Note: the PDK is modified. The flow below ran on IHP SG13G2 with a modified .lib file, in which the cells' delays, pin capacitances and power were randomly rescaled. The results are therefore not those of the original IHP SG13G2. The other PDK files (.lef, .gds, wire RC) are unchanged.

<file path="config.mk">
export PLATFORM = ihp-sg13g2
export DESIGN_NAME = rf_arb
export DESIGN_NICKNAME = d
export VERILOG_FILES = /design/src/rtl/rf_pkg.sv /design/src/rtl/rr_pick.sv /design/src/rtl/rf_arb.sv
export SDC_FILE = /design/constraint.sdc
export NUM_CORES = 1
export LEC_CHECK = 0
export ABC_AREA = 1
export BUFFER_PORTS_ARGS = -buffer_cell sg13g2_buf_1
export CORE_UTILIZATION = 38
export DETAILED_ROUTE_END_ITERATION = 8
export HOLD_SLACK_MARGIN = 0.05
export LIB_FILES = /design/modified/sg13g2_stdcell_typ_1p20V_25C.lib
export PLACE_DENSITY = 0.77
export SETUP_SLACK_MARGIN = 0.5
export SKIP_CTS_REPAIR_TIMING = 1
export SLEW_MARGIN = 20
export SYNTH_ARGS = -nofsm -noshare
export SYNTH_HDL_FRONTEND = slang
export SYNTH_SLANG_ARGS = --single-unit
export TNS_END_PERCENT = 10
</file>
<file path="constraint.sdc">
create_clock -name clk -period 1.61 [get_ports clk]
set_clock_uncertainty 0.2 [all_clocks]
set_input_delay 0.0805 -clock clk [delete_from_list [all_inputs] [get_ports clk]]
set_output_delay 0.0805 -clock clk [all_outputs]
set_load 0.01 [all_outputs]
</file>
<file path="src/rtl/rf_pkg.sv">
// Shared definitions for the register-file arbiter: width defaults, FSM state
// encoding, the last read-only register index and an index-width helper.
package rf_pkg;

  localparam int unsigned DW_DEF     = 8;
  localparam int unsigned AW_DEF     = 4;
  // Registers 0..RF_RO_LAST are read-only when write protection is built in.
  localparam int unsigned RF_RO_LAST = 4;

  typedef enum logic [1:0] {
    StIdle,
    StIssue,
    StDone
  } state_e;

  // Width of a requester index; at least one bit even for a single requester.
  function automatic int unsigned idx_width(input int unsigned n);
    return (n > 1) ? $clog2(n) : 1;
  endfunction

endpackage

</file>
<file path="src/rtl/rr_pick.sv">
// Round-robin selector: first requester at or above ptr_i, wrapping around.
module rr_pick
  import rf_pkg::*;
#(
  parameter int unsigned NREQ = 2,
  parameter int unsigned IW   = 1
) (
  input  logic [NREQ-1:0] req_i,
  input  logic [IW-1:0]   ptr_i,
  output logic [IW-1:0]   winner_o,
  output logic            valid_o
);

  logic [IW-1:0] idx;

  // Scan NREQ positions starting at ptr_i; the first hit wins.
  always_comb begin
    winner_o = '0;
    valid_o  = 1'b0;
    idx      = '0;
    for (int unsigned k = 0; k < NREQ; k++) begin
      idx = IW'((32'(ptr_i) + k) % NREQ);
      if (!valid_o && req_i[idx]) begin
        valid_o  = 1'b1;
        winner_o = idx;
      end
    end
  end

endmodule

</file>
<file path="src/rtl/rf_arb.sv">
// Round-robin arbiter giving NREQ requesters access to a single register-file
// port. Each transaction runs IDLE -> ISSUE -> DONE (three cycles).
// Optional feature: define RF_ARB_WRPROT_EN to reject writes to registers
// 0..RF_RO_LAST (gnt/done still pulse, err pulses in DONE, port stays idle).
module rf_arb
  import rf_pkg::*;
#(
  parameter int unsigned NREQ = 2,
  parameter int unsigned DW   = DW_DEF,
  parameter int unsigned AW   = AW_DEF
) (
  input  logic               clk,
  input  logic               rst_n,
  input  logic [NREQ-1:0]    req_i,
  input  logic [NREQ-1:0]    we_i,
  input  logic [NREQ*AW-1:0] addr_i,
  input  logic [NREQ*DW-1:0] wdata_i,
  output logic [NREQ-1:0]    gnt_o,
  output logic [NREQ-1:0]    done_o,
  output logic [DW-1:0]      rdata_o,
  output logic               err_o,
  output logic               busy_o,
  output logic               rf_enb_o,
  output logic               rf_r_w_o,
  output logic [AW-1:0]      rf_sel_o,
  output logic [DW-1:0]      rf_in_o,
  input  logic [DW-1:0]      rf_out_i
);

  localparam int unsigned IW = idx_width(NREQ);

  state_e        state_q, state_d;
  logic [IW-1:0] ptr_q, ptr_d;
  logic [IW-1:0] win_q;
  logic          we_q;
  logic          prot_q;
  logic [DW-1:0] rdata_q;
  logic          rf_r_w_q;
  logic [AW-1:0] rf_sel_q;
  logic [DW-1:0] rf_in_q;

  logic [IW-1:0] pick_idx;
  logic          pick_valid;
  logic          pick_we;
  logic          pick_prot;
  logic [AW-1:0] pick_addr;
  logic [DW-1:0] pick_wdata;
  logic          latch_en;

  rr_pick #(
    .NREQ (NREQ),
    .IW   (IW)
  ) u_rr_pick (
    .req_i    (req_i),
    .ptr_i    (ptr_q),
    .winner_o (pick_idx),
    .valid_o  (pick_valid)
  );

  assign pick_we    = we_i[pick_idx];
  assign pick_addr  = addr_i[pick_idx*AW +: AW];
  assign pick_wdata = wdata_i[pick_idx*DW +: DW];

`ifdef RF_ARB_WRPROT_EN
  assign pick_prot = pick_we && (pick_addr <= AW'(RF_RO_LAST));
`else
  assign pick_prot = 1'b0;
`endif

  // Next state; requests are only looked at while idle.
  always_comb begin
    state_d  = state_q;
    ptr_d    = ptr_q;
    latch_en = 1'b0;
    unique case (state_q)
      StIdle: begin
        if (pick_valid) begin
          state_d  = StIssue;
          ptr_d    = IW'((32'(pick_idx) + 32'd1) % NREQ);
          latch_en = 1'b1;
        end
      end
      StIssue: state_d = StDone;
      StDone:  state_d = StIdle;
      default: state_d = StIdle;
    endcase
  end

  // State, pointer and latched request; a rejected write leaves the port untouched.
  always_ff @(posedge clk or negedge rst_n) begin
    if (!rst_n) begin
      state_q  <= StIdle;
      ptr_q    <= '0;
      win_q    <= '0;
      we_q     <= 1'b0;
      prot_q   <= 1'b0;
      rf_r_w_q <= 1'b1;
      rf_sel_q <= '0;
      rf_in_q  <= '0;
    end else begin
      state_q <= state_d;
      ptr_q   <= ptr_d;
      if (latch_en) begin
        win_q  <= pick_idx;
        we_q   <= pick_we;
        prot_q <= pick_prot;
        if (!pick_prot) begin
          rf_r_w_q <= ~pick_we;
          rf_sel_q <= pick_addr;
          rf_in_q  <= pick_wdata;
        end
      end
    end
  end

  // Read data is taken from the register file as ISSUE ends.
  always_ff @(posedge clk or negedge rst_n) begin
    if (!rst_n) begin
      rdata_q <= '0;
    end else if (state_q == StIssue && !we_q) begin
      rdata_q <= rf_out_i;
    end
  end

  // Handshake pulses and port enable, decoded from the current state.
  always_comb begin
    gnt_o    = '0;
    done_o   = '0;
    rf_enb_o = 1'b0;
    if (state_q == StIssue) begin
      gnt_o[win_q] = 1'b1;
      rf_enb_o     = ~prot_q;
    end
    if (state_q == StDone) begin
      done_o[win_q] = 1'b1;
    end
  end

`ifdef RF_ARB_WRPROT_EN
  assign err_o = (state_q == StDone) && prot_q;
`else
  assign err_o = 1'b0;
`endif

  assign busy_o   = (state_q != StIdle);
  assign rdata_o  = rdata_q;
  assign rf_r_w_o = rf_r_w_q;
  assign rf_sel_o = rf_sel_q;
  assign rf_in_o  = rf_in_q;

endmodule

</file>
<file path="ihp-sg13g2_excerpts/config.mk">
# From ihp-sg13g2/config.mk (excerpt)
# The design's config.mk overrides what is set with ?=.
export DONT_USE_CELLS += \
sg13g2_lgcp_1 \
sg13g2_sighold \
sg13g2_slgcp_1 \
sg13g2_dfrbp_2
export IO_PLACER_V ?= Metal2
export IO_PLACER_H ?= Metal3
export CORE_MARGIN ?= 17.5
export PLACE_DENSITY ?= 0.65
export MIN_ROUTING_LAYER    ?= Metal2
export MAX_ROUTING_LAYER    ?= Metal5
</file>
<file path="ihp-sg13g2_excerpts/tech.lef">
# From ihp-sg13g2/lef/sg13g2_tech.lef (excerpt)
LAYER Metal1
  TYPE ROUTING ;
  DIRECTION HORIZONTAL ;
  PITCH 0.42 ;
  WIDTH 0.16 ;
END Metal1
LAYER Metal2
  TYPE ROUTING ;
  DIRECTION VERTICAL ;
  PITCH 0.48 ;
  WIDTH 0.20 ;
END Metal2
LAYER Metal3
  TYPE ROUTING ;
  DIRECTION HORIZONTAL ;
  PITCH 0.42 ;
  WIDTH 0.20 ;
END Metal3
LAYER Metal4
  TYPE ROUTING ;
  DIRECTION VERTICAL ;
  PITCH 0.48 ;
  WIDTH 0.20 ;
END Metal4
LAYER Metal5
  TYPE ROUTING ;
  DIRECTION HORIZONTAL ;
  PITCH 0.42 ;
  WIDTH 0.20 ;
END Metal5
# From ihp-sg13g2/lef/sg13g2_stdcell.lef (excerpt)
SITE CoreSite
  CLASS CORE ;
  SIZE 0.48 BY 3.78 ;
END CoreSite
</file>
<file path="ihp-sg13g2_excerpts/setRC.tcl">
# From ihp-sg13g2/setRC.tcl (excerpt)
# kohm/um and pF/um, for estimates until the routed wires are extracted.
set_layer_rc -layer Metal2 -resistance 2.53519E-03 -capacitance 1.69121E-04
set_layer_rc -layer Metal3 -resistance 1.54329E-03 -capacitance 1.82832E-04
set_layer_rc -layer Metal4 -resistance 6.31424E-04 -capacitance 1.66454E-04
set_layer_rc -layer Metal5 -resistance 6.84051E-04 -capacitance 8.57431E-05
set_wire_rc -signal -resistance 2.07259E-03 -capacitance 1.73072E-04
set_wire_rc -clock -resistance 2.48603E-03 -capacitance 1.44812E-04
</file>
<file path="ihp-sg13g2_excerpts/modified/cells.lib">
/* Modified .lib (not the original IHP SG13G2 values) */
/* An excerpt, not the whole library; the values are the modified ones that the flow read. Cells:
   for some kinds of gate, the type with the most total area after synthesis (run 1). Some cells of
   the worst setup path after layout (run 1) are included. Some of that path's arcs have their delay
   table, with only the index points near the path's slews and loads. Further tables are examples,
   with their first few index points only. Everything else is left out. */
/* /design/modified/sg13g2_stdcell_typ_1p20V_25C.lib (modified) */
library (sg13g2_stdcell_typ_1p20V_25C) {
  delay_model : table_lookup;
  capacitive_load_unit (1,pf);
  leakage_power_unit : "1pW";
  time_unit : "1ns";
  voltage_unit : "1V";
  nom_voltage : 1.2;
  power_lut_template (POWER_7x7ds1) {
    variable_1 : input_transition_time;
    variable_2 : total_output_net_capacitance;
  }
  lu_table_template (TIMING_DELAY_7x7ds1) {
    variable_1 : input_net_transition;
    variable_2 : total_output_net_capacitance;
  }
  power_lut_template (passive_POWER_7x1ds1) {
    variable_1 : input_transition_time;
  }
  cell (sg13g2_a21oi_1) {
    area : 9.072;
    cell_leakage_power : 130.504;
    pin (Y) {
      direction : "output";
      function : "!((A1*A2)+B1)";
      timing () {
        related_pin : "A1";
        timing_sense : negative_unate;
        timing_type : combinational;
        cell_rise (TIMING_DELAY_7x7ds1) {
          index_1 ("0.0186, 0.0966");
          index_2 ("0.001, 0.0234, 0.039");
          values ( \
            "0.0501939, 0.191212, 0.287548", \
            "0.0777331, 0.225943, 0.322732" \
          );
        }
      }
      internal_power () {
        related_pin : "B1";
        rise_power (POWER_7x7ds1) {
          index_1 ("0.0186, 0.0966");
          index_2 ("0.001, 0.0234");
          values ( \
            "0.00141106, 0.0016926", \
            "0.00137366, 0.00153601" \
          );
        }
      }
    }
    pin (A1) {
      direction : "input";
      capacitance : 0.0037674;
    }
    pin (A2) {
      direction : "input";
      capacitance : 0.00381186;
    }
    pin (B1) {
      direction : "input";
      capacitance : 0.00359786;
    }
  }
  cell (sg13g2_buf_4) {
    area : 14.5152;
    cell_leakage_power : 367.716;
    pin (X) {
      direction : "output";
      function : "A";
    }
    pin (A) {
      direction : "input";
      capacitance : 0.0039613;
    }
  }
  cell (sg13g2_buf_8) {
    area : 23.5872;
    pin (X) {
      direction : "output";
      function : "A";
      timing () {
        related_pin : "A";
        timing_sense : positive_unate;
        timing_type : combinational;
        cell_rise (TIMING_DELAY_7x7ds1) {
          index_1 ("0.0966, 0.174");
          index_2 ("0.001, 0.1872");
          values ( \
            "0.125529, 0.224711", \
            "0.15849, 0.260303" \
          );
        }
      }
    }
    pin (A) {
      direction : "input";
      capacitance : 0.00916538;
    }
  }
  cell (sg13g2_dfrbpq_1) {
    area : 48.9888;
    cell_leakage_power : 454.359;
    pin (Q) {
      direction : "output";
      function : "IQ";
    }
    pin (CLK) {
      direction : "input";
      capacitance : 0.00326822;
      internal_power () {
        rise_power (passive_POWER_7x1ds1) {
          index_1 ("0.0186, 0.0966, 0.174");
          values ( \
            "0.0118201, 0.0114067, 0.011435" \
          );
        }
      }
    }
    pin (D) {
      direction : "input";
      capacitance : 0.00167515;
    }
    pin (RESET_B) {
      direction : "input";
      capacitance : 0.00600226;
    }
    ff (IQ,IQN) {
      clear : "RESET_B'";
      clocked_on : "CLK";
      next_state : "D";
    }
  }
  cell (sg13g2_dfrbpq_2) {
    area : 50.8032;
    pin (Q) {
      direction : "output";
      function : "IQ";
      timing () {
        related_pin : "CLK";
        timing_sense : non_unate;
        timing_type : rising_edge;
        cell_fall (TIMING_DELAY_7x7ds1) {
          index_1 ("0.0186, 0.0966");
          index_2 ("0.001, 0.0468");
          values ( \
            "0.185144, 0.254378", \
            "0.226854, 0.296008" \
          );
        }
      }
    }
    pin (CLK) {
      direction : "input";
      capacitance : 0.00327929;
    }
    pin (D) {
      direction : "input";
      capacitance : 0.00167947;
    }
    pin (RESET_B) {
      direction : "input";
      capacitance : 0.00605425;
    }
    ff (IQ,IQN) {
      clear : "RESET_B'";
      clocked_on : "CLK";
      next_state : "D";
    }
  }
  cell (sg13g2_inv_1) {
    area : 5.4432;
    cell_leakage_power : 53.5527;
    pin (Y) {
      direction : "output";
      function : "!(A)";
      timing () {
        related_pin : "A";
        timing_sense : negative_unate;
        timing_type : combinational;
        cell_rise (TIMING_DELAY_7x7ds1) {
          index_1 ("0.0186, 0.0966");
          index_2 ("0.001, 0.0234");
          values ( \
            "0.0386616, 0.159606", \
            "0.0748868, 0.239473" \
          );
        }
      }
    }
    pin (A) {
      direction : "input";
      capacitance : 0.0028101;
    }
  }
  cell (sg13g2_nand2_1) {
    area : 7.2576;
    cell_leakage_power : 60.1217;
    pin (Y) {
      direction : "output";
      function : "!(A*B)";
      timing () {
        related_pin : "B";
        timing_sense : negative_unate;
        timing_type : combinational;
        cell_rise (TIMING_DELAY_7x7ds1) {
          index_1 ("0.0186, 0.0966, 0.174");
          index_2 ("0.001, 0.0234");
          values ( \
            "0.0381299, 0.129941", \
            "0.0752207, 0.192201", \
            "0.0949506, 0.242064" \
          );
        }
      }
      internal_power () {
        related_pin : "B";
        rise_power (POWER_7x7ds1) {
          index_1 ("0.0186, 0.0966");
          index_2 ("0.001, 0.0234, 0.039");
          values ( \
            "0.0013427, 0.00144426, 0.00142727", \
            "0.0012377, 0.00135056, 0.00135414" \
          );
        }
      }
    }
    pin (A) {
      direction : "input";
      capacitance : 0.00303023;
    }
    pin (B) {
      direction : "input";
      capacitance : 0.00312703;
    }
  }
  cell (sg13g2_nand2_2) {
    area : 10.8864;
    pin (Y) {
      direction : "output";
      function : "!(A*B)";
      timing () {
        related_pin : "B";
        timing_sense : negative_unate;
        timing_type : combinational;
        cell_fall (TIMING_DELAY_7x7ds1) {
          index_1 ("0.0966, 0.174");
          index_2 ("0.001, 0.0468, 0.078");
          values ( \
            "0.0825919, 0.24502, 0.3418", \
            "0.101846, 0.290452, 0.391617" \
          );
        }
      }
    }
    pin (A) {
      direction : "input";
      capacitance : 0.0058712;
    }
    pin (B) {
      direction : "input";
      capacitance : 0.00599879;
    }
  }
  cell (sg13g2_nor2_1) {
    area : 7.2576;
    cell_leakage_power : 63.0219;
    pin (Y) {
      direction : "output";
      function : "!(A+B)";
    }
    pin (A) {
      direction : "input";
      capacitance : 0.00294946;
    }
    pin (B) {
      direction : "input";
      capacitance : 0.00283149;
    }
  }
  cell (sg13g2_nor2_2) {
    area : 10.8864;
    pin (Y) {
      direction : "output";
      function : "!(A+B)";
      timing () {
        related_pin : "B";
        timing_sense : negative_unate;
        timing_type : combinational;
        cell_rise (TIMING_DELAY_7x7ds1) {
          index_1 ("0.0186, 0.0966");
          index_2 ("0.001, 0.0234");
          values ( \
            "0.0453489, 0.145003", \
            "0.075314, 0.194533" \
          );
        }
      }
    }
    pin (A) {
      direction : "input";
      capacitance : 0.00562922;
    }
    pin (B) {
      direction : "input";
      capacitance : 0.00543619;
    }
  }
  cell (sg13g2_tielo) {
    area : 7.2576;
    cell_leakage_power : 35.8658;
    pin (L_LO) {
      direction : "output";
      function : "0";
    }
  }
}
</file>
Results with the modified .lib:
# [The excerpt's cells in the synthesized netlist (run 1)]
[synth_cells_by_type] cell="dfrbpq_1" n=26 total_area_um2=1273.7
[synth_cells_by_type] cell="a21oi_1" n=33 total_area_um2=299.4
[synth_cells_by_type] cell="nand2_1" n=33 total_area_um2=239.5
[synth_cells_by_type] cell="inv_1" n=32 total_area_um2=174.2
[synth_cells_by_type] cell="nor2_1" n=12 total_area_um2=87.1
[synth_cells_by_type] cell="nor2_2" n=3 total_area_um2=32.7
[synth_cells_by_type] cell="buf_4" n=2 total_area_um2=29.0
[synth_cells_by_type] cell="buf_8" n=1 total_area_um2=23.6
[synth_cells_by_type] cell="nand2_2" n=1 total_area_um2=10.9
[synth_cells_by_type] cell="tielo" n=1 total_area_um2=7.3
[synth_cells_by_type] cell="types not in the excerpt (5)" n=9 total_area_um2=88.9
[synth_cells_by_type] cell="all cells" n=153 total_area_um2=2266.2

# [Slew, load and delay along the final worst setup path (run 1)]
# Loads are pin plus wire capacitance. Wire resistance can move a delay away from a plain table lookup.
[layout_launch] kind="reg-to-reg" launch_clk_at_ns=0.2705
[layout_arcs] cell="dfrbpq_2" pins="CLK->Q" edge_in_out="rise->fall" wire_delay_in_ns=0.0000 input_slew_ns=0.0707 output_load_pF=0.0188 arc_delay_ns=0.2398
[layout_arcs] cell="nor2_2" pins="B->Y" edge_in_out="fall->rise" wire_delay_in_ns=0.0001 input_slew_ns=0.0460 output_load_pF=0.0222 arc_delay_ns=0.1562
[layout_arcs] cell="nand2_2" pins="B->Y" edge_in_out="rise->fall" wire_delay_in_ns=0.0004 input_slew_ns=0.1588 output_load_pF=0.0125 arc_delay_ns=0.1442
[layout_arcs] cell="nor2_2" pins="B->Y" edge_in_out="fall->rise" wire_delay_in_ns=0.0001 input_slew_ns=0.0890 output_load_pF=0.0234 arc_delay_ns=0.1893
[layout_arcs] cell="buf_8" pins="A->X" edge_in_out="rise->rise" wire_delay_in_ns=0.0003 input_slew_ns=0.1693 output_load_pF=0.0601 arc_delay_ns=0.1885
[layout_arcs] cell="nand2_2" pins="A->Y" edge_in_out="rise->fall" wire_delay_in_ns=0.0009 input_slew_ns=0.0631 output_load_pF=0.0074 arc_delay_ns=0.0798
[layout_arcs] cell="nand2_1" pins="B->Y" edge_in_out="fall->rise" wire_delay_in_ns=0.0001 input_slew_ns=0.0592 output_load_pF=0.0043 arc_delay_ns=0.0730
[layout_capture] arrival_time_ns=1.3432 t_required_ns=1.5512 setup_slack_ns=0.2080

Results with the modified .lib:
==> results of run 1 <==
## report_power, final
part	total [W]	switching (W)	internal (W)
sequential	0.00150	0.0000995	0.00140
combinational	0.000876	0.000581	0.000294
clock	0.000263	0.000153	0.000110
total	0.00264	0.000834	0.00180
## synth_stat cells
| cell | instances |
|---|---|
| sg13g2_a21oi_1 | 33 |
| sg13g2_nand2_1 | 33 |
| sg13g2_inv_1 | 32 |
| sg13g2_dfrbpq_1 | 26 |
| sg13g2_nor2_1 | 12 |
| sg13g2_buf_1 | 3 |
| sg13g2_nor2_2 | 3 |
| sg13g2_a21o_1 | 2 |
| sg13g2_buf_4 | 2 |
| sg13g2_nor3_1 | 2 |
| sg13g2_buf_8 | 1 |
| sg13g2_nand2_2 | 1 |
| sg13g2_nand2b_2 | 1 |
| sg13g2_nand3_1 | 1 |
| sg13g2_tielo | 1 |
## logic make-up (layout without fill, tap and decap cells)
family                 Yosys count  after routing  share of synthesized area
DFF                             26             26                      0.562
buffers and inverters           38            159                      0.110
AOI/OAI and AO/OA               35             35                      0.143
and+or+nand+nor                 53             53                      0.182
other                            1              1                    0.00320
## final cells by class
| class | count | area (µm²) | share of cell area |
|---|---|---|---|
| Multi-Input combinational cell | 88 | 791 | 0.221 |
| Timing Repair Buffer | 119 | 1220 | 0.340 |
| Sequential cell | 26 | 1280 | 0.357 |
| Inverter | 32 | 180 | 0.0502 |
| Tie cell | 1 | 7.26 | 0.00203 |
| Clock buffer | 8 | 109 | 0.0304 |
## sequential cells by signal, indices dropped and copies added (netlist names)
signal and flops:
rf_in_o 8, rf_sel_o 4, we_q 1, rf_r_w_o 1, win_q 1, rdata_o 8
state_q 2, ptr_q 1
## final timing paths
check	end	startpoint	slack, ns
worst min register to register	ptr_q	ptr_q	0.16
worst max-delay path	rf_in_o[5]	state_q[0]	0.21
worst max register to register	rf_in_o[5]	state_q[0]	0.21
min in group asynchronous	rf_sel_o[3]	rst_n	0.08
worst min-delay path	we_q	we_i[1]	0.05
max in group asynchronous	rf_in_o[6]	rst_n	0.63
## metrics by stage
| stage | worst slack, ns | util |
|---|---|---|
| after floorplan | 0.263 | - |
| after global placement | 0.202 | 0.481 |
| after detailed placement | 0.150 | 0.481 |
| after CTS | 0.113 | 0.500 |
| after global routing | 0.108 | 0.617 |
| final | 0.208 | 0.617 |
## layer usage
layer	vias up	part of all wire	track usage
Metal5	-	0	0
Metal4	0	0.0067	0
Metal3	8	0.39	0.0847
Metal2	569	0.60	0.142
Metal1	726	-	-
## worst max-delay path, cell delays in order (launching register included)
cell,delay (ns)
sg13g2_dfrbpq_2,0.24
sg13g2_nor2_2,0.16
sg13g2_nand2_2,0.14
sg13g2_nor2_2,0.19
sg13g2_buf_8,0.19
sg13g2_nand2_2,0.08
sg13g2_nand2_1,0.07
## cells in the final DEF (no fill, tap or decap)
cell / Yosys / routed
sg13g2_a21oi_1: 33 / 33
sg13g2_dfrbpq_1: 26 / 24
sg13g2_inv_2: 0 / 3
sg13g2_nand3_1: 1 / 1
sg13g2_nand2_2: 1 / 14
sg13g2_buf_4: 2 / 8
sg13g2_tielo: 1 / 1
sg13g2_dfrbpq_2: 0 / 2
sg13g2_a21o_1: 2 / 2
sg13g2_nand2_1: 33 / 20
sg13g2_nor3_1: 2 / 2
sg13g2_buf_2: 0 / 7
sg13g2_nor2_2: 3 / 5
sg13g2_dlygate4sd3_1: 0 / 33
sg13g2_inv_1: 32 / 29
sg13g2_nor2_1: 12 / 10
sg13g2_nand2b_2: 1 / 1
sg13g2_buf_8: 1 / 2
sg13g2_buf_1: 3 / 77
==> summary.txt, run 1 <==
result of the run = finished, final reports clean
Overall Global Routing Usage = 0.0549
routed len/inst = 20.8 µm
total grt overflow = 0
root buffer cell = sg13g2_buf_4
CTS tree = done
number of clock sinks seen by CTS = 26
Worst Hold Class = in -> reg
DRT Metal2 WL = 3420 µm
clock buffers created by TritonCTS = 5
Post-Place Cells = 227
post-layout total power = 0.00264 W
distinct cell type count after synthesis = 15
post-route cell area = 3580 µm²
post-synthesis cell area = 2270 µm²
Max Buffers Root-to-Sink = 2
number of H-tree levels = 2
synthesis warning total = 1
aggregate negative setup slack = 0 ns
final weighted congestion in routability-driven placement = 0.526
clock-pin transition on the worst setup and hold timing paths = 0.07 ns
start-to-end type of the worst setup path = reg -> reg
number of global-route vias before repair = 1178
routed wire length on Metal4 = 38 µm
top cell type's share of synthesized area = 0.562
total I/O pin count = 66
fin crit period = 1.40 ns
synthesized netlist cell count = 153
Initial Utilization = 0.390
residual antenna-violating net count after detailed routing = 0
maximum number of pins on one net before global-route repair = 9
Metal3 routed wirelength = 2250 µm
number of fill cells = 300
share of final-layout standard cells stronger than drive strength 1 = 0.153
top area cells in the synthesized netlist = sg13g2_dfrbpq_1, sg13g2_a21oi_1, sg13g2_nand2_1
First DRT Iteration DRCs = 70
nature of the critical path endpoint = flip-flop
Synth-to-Final Area Change = 58.0%
critical path arrival = 1.34 ns
Worst Path Required = 1.55 ns
initial antenna violation count = 0
Std-Cell Core Area = 5810 µm²
post-route clock period utilization = 0.871
Post-Place Cell Area = 2790 µm²
overall routed net length = 5710 µm
maximum clock rate = 0.713 GHz
length of the first detailed-routing pass in iterations = 4
VDD IR-drop max = 0.00525 V
unrepaired setup endpoints after global routing = yes
max-slew violations = 0
half-perimeter wire length after detailed placement = 4030 µm
global-route wire length before repair = 7470 µm
area enclosed by the die boundary = 12600 µm²
Final Hold Viols = 0
cell type with the highest aggregate area in the netlist = sg13g2_dfrbpq_1
standard-cell row count = 20
pins over their fanout limit = 0
total number of nets in the final design = 311
final std cells w/o fill = 274
startpoint type of the worst setup path = flip-flop
cell count of the worst hold path = 5
DR vias = 1303
standby leakage power = 124 nW
worst-path maximum fanout = 8
Avg Inst Size Synth = 14.8 µm²
Syn Nets = 191
max-capacitance violation count = 0
number of tap cells inserted = 0
Slew HR = 0.871
Tightest Pin Transition = 0.323 ns
PortBufs = 64
count of endpoints failing setup in the final report = 0
pwr dens = 736 nW/µm²
Clock Latency Late Sink = 0.27 ns
Diodes inserted = 0
ratio of routed vias to standard cells = 4.76
count of unresolved DRC violations after routing = 0
floorplan die width = 112 µm
height of the chip = 112 µm
synthesized flop and latch total = 26
worst hold slack across all endpoints = 0.0475 ns
fraction of the yosys area taken by sequential cells = 0.562
number of cells on the worst reg-to-reg path = 6
(Power assumes the default switching activity.)
==> inputs of run 2 (changes only) <==
ABC_AREA = not set   (was 1)
Results with the modified .lib:
==> summary.txt, run 2 <==
result of the run = finished, violations left
violated checks = negative hold slack
start-to-end type of the worst setup path = reg -> reg
count of endpoints failing setup in the final report = 0 (unchanged)
Critical path buffers and inverters = 2 (+1)
half-perimeter wire length after detailed placement = 4560 µm (+13%)
post-synthesis cell area = 2270 µm² (+0.24%)
Crit path depth = 5 (-1)
top cell type's share of synthesized area = 0.561 (-0.00135)
total I/O pin count = 66 (unchanged)
CTS tree = done
register area = 1280 µm² (-0.14%)
share of final-layout standard cells stronger than drive strength 1 = 0.112 (-0.0413)
aggregate negative setup slack = 0 ns (unchanged)
most common library cells after synthesis = sg13g2_dfrbpq_1, sg13g2_nand4_1, sg13g2_nand3_1, sg13g2_o21ai_1, sg13g2_mux2_1
number of clock sinks seen by CTS = 26 (unchanged)
Initial Utilization = 0.391 (+0.000937)
length of the first detailed-routing pass in iterations = 4 (unchanged)
number of cells on the worst reg-to-reg path = 5 (-1)
DR vias = 1407 (+8.0%)
area taken by multi-input logic gates = 835 µm² (+5.5%)
cell type with the highest aggregate area in the netlist = sg13g2_dfrbpq_1
worst hold slack across all endpoints = -0.0715 ns (-0.119 ns)
max-slew violations = 0 (unchanged)
First DRT Iteration DRCs = 97 (+39%)
Final Hold Viols = 3 (+3)
top area cells in the synthesized netlist = sg13g2_dfrbpq_1, sg13g2_nand4_1, sg13g2_mux2_1
unrepaired setup endpoints after global routing = yes
pwr dens = 758 nW/µm² (+3.0%)
distinct cell type count after synthesis = 16 (+1)
kind of cell with the highest combined delay on the critical path = simple AND/OR/NAND/NOR gates
clock buffers created by TritonCTS = 5 (unchanged)
Std-Cell Core Area = 5810 µm² (unchanged)
leading cell types in the layout, fill and taps excluded = sg13g2_buf_1, sg13g2_dlygate4sd3_1, sg13g2_nand4_1
floorplan die width = 112 µm (about the same)
final weighted congestion in routability-driven placement = 0.487 (-7.4%)
synthesized netlist cell count = 123 (-20%)
root buffer cell = sg13g2_buf_4
area enclosed by the die boundary = 12600 µm² (+0.16%)
Overall Global Routing Usage = 0.0607 (+0.00584)
startpoint type of the worst setup path = flip-flop
most frequent standard cell in the layout excluding fill and tap cells = sg13g2_buf_1
initial antenna violation count = 0 (unchanged)
Max Buffers Root-to-Sink = 2 (unchanged)
Worst Hold Class = in -> reg
cell-by-cell listing of the critical path = nor2_2 > buf_2 > buf_4 > nand4_1 > nand3_1
ratio of routed vias to standard cells = 5.84 (+23%)
max-capacitance violation count = 0 (unchanged)
Clock Latency Late Sink = 0.28 ns (about the same)
Worst Path Required = 1.54 ns (about the same)
fraction of the yosys area taken by sequential cells = 0.561 (-0.00135)
Primary FF master, synth = sg13g2_dfrbpq_1
number of global-route vias before repair = 1204 (+2.2%)
worst-path maximum fanout = 8 (unchanged)
height of the chip = 112 µm (about the same)
standard-cell row count = 20 (unchanged)
cell count of the worst hold path = 3 (-2)
total number of nets in the final design = 279 (-10%)
clock-pin transition on the worst setup and hold timing paths = 0.07 ns (about the same)
count of unresolved DRC violations after routing = 0 (unchanged)
maximum clock rate = 0.680 GHz (-4.6%)
fin crit period = 1.47 ns (+0.0683 ns)
cell with the biggest individual delay on the critical path = sg13g2_dfrbpq_2
Post-Place Cell Area = 2750 µm² (-1.4%)
Tightest Pin Transition = 0.366 ns (+0.0433 ns)
critical path arrival = 1.40 ns (+0.06 ns)
standby leakage power = 125 nW (+0.62%)
number of fill cells = 298 (-0.67%)
synthesis warning total = 1 (unchanged)
post-route clock period utilization = 0.913 (+0.0424)
longest individual stage delay on the worst path = 0.24 ns (about the same)
pins over their fanout limit = 0 (unchanged)
routed len/inst = 26.6 µm (+28%)
global-route wire length before repair = 8240 µm (+10%)
post-route cell area = 3520 µm² (-1.7%)
Diodes inserted = 0 (unchanged)
maximum number of pins on one net before global-route repair = 9 (unchanged)
Slew HR = 0.854 (-0.0173)
number of tap cells inserted = 0 (unchanged)
Synth-to-Final Area Change = 55.0%
VDD IR-drop max = 0.00476 V (-9.3%)
Syn Nets = 161 (-16%)
total grt overflow = 0 (unchanged)
number of H-tree levels = 2 (unchanged)
PortBufs = 64 (unchanged)
Avg Inst Size Synth = 18.5 µm² (+25%)
synthesized flop and latch total = 26 (unchanged)
nature of the critical path endpoint = flip-flop
overall routed net length = 6400 µm (+12%)
residual antenna-violating net count after detailed routing = 0 (unchanged)
==> run 2: cell count changes in the layout (fill, tap and decap cells not counted), moves of 2 or more <==
cell | before | now
sg13g2_nand4_1 | 0 | 26
sg13g2_nand2_2 | 14 | 1
sg13g2_a21oi_1 | 33 | 0
sg13g2_o21ai_1 | 0 | 16
sg13g2_nor2_1 | 10 | 2
sg13g2_mux2_1 | 0 | 8
sg13g2_inv_2 | 3 | 0
sg13g2_buf_4 | 8 | 11
sg13g2_a21o_1 | 2 | 0
sg13g2_nand2_1 | 20 | 0
sg13g2_inv_1 | 29 | 6
sg13g2_nand3_1 | 1 | 16
==> run 2: power by group <==
part,switching (W),internal (W)
combinational,0.000536,0.000366
clock,0.000151,0.000105
sequential,0.000116,0.00139
total,0.000803,0.00187
==> run 2: layout make-up <==
class,count,area share
Clock buffer,7,0.0289
Multi-Input combinational cell,77,0.237
Timing Repair Buffer,123,0.357
Tie cell,1,0.00206
Inverter,7,0.0124
Sequential cell,26,0.362
==> run 2: stage by stage <==
step           hold WS [ns]  total power [W]  utilization  cells  setup WS [ns]
2_1_floorplan       -0.0118          0.00201            -    123          0.256
3_3_place_gp          0.152          0.00228        0.474    193          0.148
3_5_place_dp          0.156          0.00231        0.474    193         0.0827
4_1_cts              -0.147          0.00255        0.492    200         0.0611
5_1_grt             -0.0511          0.00282        0.606    241         0.0612
6_report            -0.0715          0.00267        0.606    241          0.140
==> run 2: routing by layer <==
metal	part of all wire	global-route usage	wire length, µm
Metal5	0	0	0
Metal4	0.056	0.000771	356
Metal3	0.41	0.0904	2610
Metal2	0.54	0.161	3440
==> run 2: kinds of logic after synthesis <==
| family | synth area share |
|---|---|
| and+or+nand+nor | 0.236 |
| AOI/OAI and AO/OA | 0.0639 |
| other | 0.00319 |
| DFF | 0.561 |
| muxes | 0.0639 |
| buffers and inverters | 0.0719 |
==> run 2: path summary, 6_finish.rpt <==
path                         endpoint  slack (ns)       start
hold reg to reg              rf_r_w_o        0.23    rf_r_w_o
hold / removal                   we_q       -0.07     we_i[0]
max in group asynchronous  rdata_o[6]        0.63       rst_n
setup / recovery           rf_in_o[3]        0.14  state_q[0]
min in group asynchronous  rdata_o[5]        0.19       rst_n
setup reg to reg           rf_in_o[3]        0.14  state_q[0]
==> run 2: worst reg2reg max path, stage by stage, from the launching register on <==
cell,delay (ns)
sg13g2_dfrbpq_2,0.24
sg13g2_nor2_2,0.19
sg13g2_buf_2,0.19
sg13g2_buf_4,0.16
sg13g2_nand4_1,0.20
sg13g2_nand3_1,0.13
==> inputs of run 3 (changes only) <==
SETUP_SLACK_MARGIN = 0.1   (was 0.5)
Results with the modified .lib:
==> summary.txt, run 3 (synthesis gave the netlist of run 2 again) <==
result of the run = finished, final reports clean
standard-cell row count = 20 (unchanged)
root buffer cell = sg13g2_buf_4
length of the first detailed-routing pass in iterations = 4 (unchanged)
pins over their fanout limit = 0 (unchanged)
height of the chip = 112 µm (unchanged)
routed wire length on Metal4 = 353 µm (-0.84%)
post-layout total power = 0.00261 W (-2.2%)
maximum number of pins on one net before global-route repair = 9 (unchanged)
critical path arrival = 1.44 ns (+0.04 ns)
worst-path maximum fanout = 7 (-1)
most frequent standard cell in the layout excluding fill and tap cells = sg13g2_buf_1
switching share of power = 0.299 (-0.00198)
total grt overflow = 0 (unchanged)
start point of the worst hold path = req_i[1]
number of tap cells inserted = 0 (unchanged)
Diodes inserted = 0 (unchanged)
fin crit period = 1.49 ns (+0.0191 ns)
clock buffers created by TritonCTS = 5 (unchanged)
total number of nets in the final design = 279 (unchanged)
Overall Global Routing Usage = 0.0598 (-0.000912)
half-perimeter wire length after detailed placement = 4440 µm (-2.5%)
overall routed net length = 6420 µm (+0.36%)
switching pwr = 0.000780 W (-2.8%)
routed len/inst = 26.7 µm (+0.36%)
Clock Latency Late Sink = 0.29 ns (about the same)
Initial Utilization = 0.391 (unchanged)
max-capacitance violation count = 0 (unchanged)
global-route wire length before repair = 8240 µm (unchanged)
share of final-layout standard cells stronger than drive strength 1 = 0.0788 (-0.0332)
First DRT Iteration DRCs = 61 (-37%)
standby leakage power = 126 nW (+1.1%)
Tightest Pin Transition = 0.293 ns (-0.0732 ns)
unrepaired setup endpoints after global routing = yes
number of H-tree levels = 2 (unchanged)
count of endpoints failing setup in the final report = 0 (unchanged)
number of global-route vias before repair = 1195 (-0.75%)
start-to-end type of the worst setup path = reg -> reg
aggregate negative setup slack = 0 ns (unchanged)
number of clock sinks seen by CTS = 26 (unchanged)
floorplan die width = 112 µm (unchanged)
Synth-to-Final Area Change = 54.2%
Max Buffers Root-to-Sink = 2 (unchanged)
DRT Metal2 WL = 3540 µm (+2.8%)
cell with the biggest individual delay on the critical path = sg13g2_dfrbpq_1
critical path launch point = state_q[0]
Worst Hold Class = in -> reg
CTS tree = done
Metal3 routed wirelength = 2530 µm (-2.8%)
VDD IR-drop max = 0.00385 V (-19%)
pwr dens = 745 nW/µm² (-1.7%)
combinational share of power = 0.321 (-0.017)
startpoint type of the worst setup path = flip-flop
total I/O pin count = 66 (unchanged)
Worst Path Required = 1.56 ns (+0.02 ns)
power share of the clock group = 0.101 (+0.005)
ratio of routed vias to standard cells = 5.90 (+1.1%)
longest individual stage delay on the worst path = 0.25 ns (about the same)
final weighted congestion in routability-driven placement = 0.505 (+3.6%)
cell-by-cell listing of the critical path = nor2_2 > buf_2 > buf_1 > nand4_1 > nand3_1
area enclosed by the die boundary = 12600 µm² (unchanged)
max-slew violations = 0 (unchanged)
reg-to-reg critical path startpoint = state_q[0]
maximum clock rate = 0.671 GHz (-1.3%)
clock-pin transition on the worst setup and hold timing paths = 0.08 ns (about the same)
DR vias = 1423 (+1.1%)
Slew HR = 0.883 (+0.0292)
top routing layer used = Metal4
initial antenna violation count = 0 (unchanged)
count of unresolved DRC violations after routing = 0 (unchanged)
Int Power = 0.00183 W (-1.9%)
nature of the critical path endpoint = flip-flop
residual antenna-violating net count after detailed routing = 0 (unchanged)
Std-Cell Core Area = 5810 µm² (unchanged)
leading cell types in the layout, fill and taps excluded = sg13g2_buf_1, sg13g2_dlygate4sd3_1, sg13g2_nand4_1, sg13g2_dfrbpq_1
post-route clock period utilization = 0.925 (+0.0119)
Final Hold Viols = 0 (-3)
power share of the sequential group = 0.577 (+0.011)
PortBufs = 64 (unchanged)
## run 3: changes by cell type in the layout (fill, tap and decap cells not counted), sizes merged
| cell | change |
|---|---|
| buf | -3 |
| dlygate4sd3 | +3 |
## run 3: through the flow
stage / util / instances / hold WS (ns) / cell area, µm² / setup WS, ns
after global routing: 0.603 / 241 / 0.179 / 3500 / 0.00288
after floorplan: - / 123 / -0.0118 / 2270 / 0.256
after detailed placement: 0.477 / 196 / 0.152 / 2770 / 0.0868
after global placement: 0.477 / 196 / 0.151 / 2770 / 0.160
final: 0.603 / 241 / 0.128 / 3500 / 0.121
after CTS: 0.494 / 203 / -0.154 / 2870 / 0.0693
## run 3: final cells by class
| class | instances | area (µm²) |
|---|---|---|
| clock buffers | 7 | 102 |
| inverters | 7 | 39.9 |
| tie cells | 1 | 7.26 |
| flip-flops and latches | 26 | 1270 |
| fillers | 293 | 2300 |
| repair buffers | 123 | 1250 |
| multi-input cells | 77 | 827 |
## run 3: final timing paths
check | endpoint | slack (ns) | depth (start not counted)
max | rf_in_o[0] | 0.12 | 5
min | win_q | 0.13 | 4
max reg2reg | rf_in_o[0] | 0.12 | 5
min reg2reg | rf_r_w_o | 0.23 | 2
max in group asynchronous | we_q | 0.26 | 3
min in group asynchronous | rdata_o[1] | 0.57 | 2
## run 3: critical path, delay by kind of cell (launching register included)
kind          cells  cell delay [ns]
buf+inv           2             0.41
flops             1             0.25
simple gates      3             0.48
## run 3: per-layer routing
layer | track usage | vias to the layer above
Metal3 | 0.0913 | 76
Metal5 | 0 | -
Metal1 | - | 710
Metal4 | 0 | 0
Metal2 | 0.156 | 637
## run 3: power groups by stage
stage	clock [W]	sequential, W	combinational, W
after CTS	0.000266	0.00150	0.000771
after detailed placement	0	0.00153	0.000763
final	0.000265	0.00151	0.000838
after global routing	0.000292	0.00153	0.000949
after floorplan	0	0.00155	0.000457
after global placement	0	0.00152	0.000751
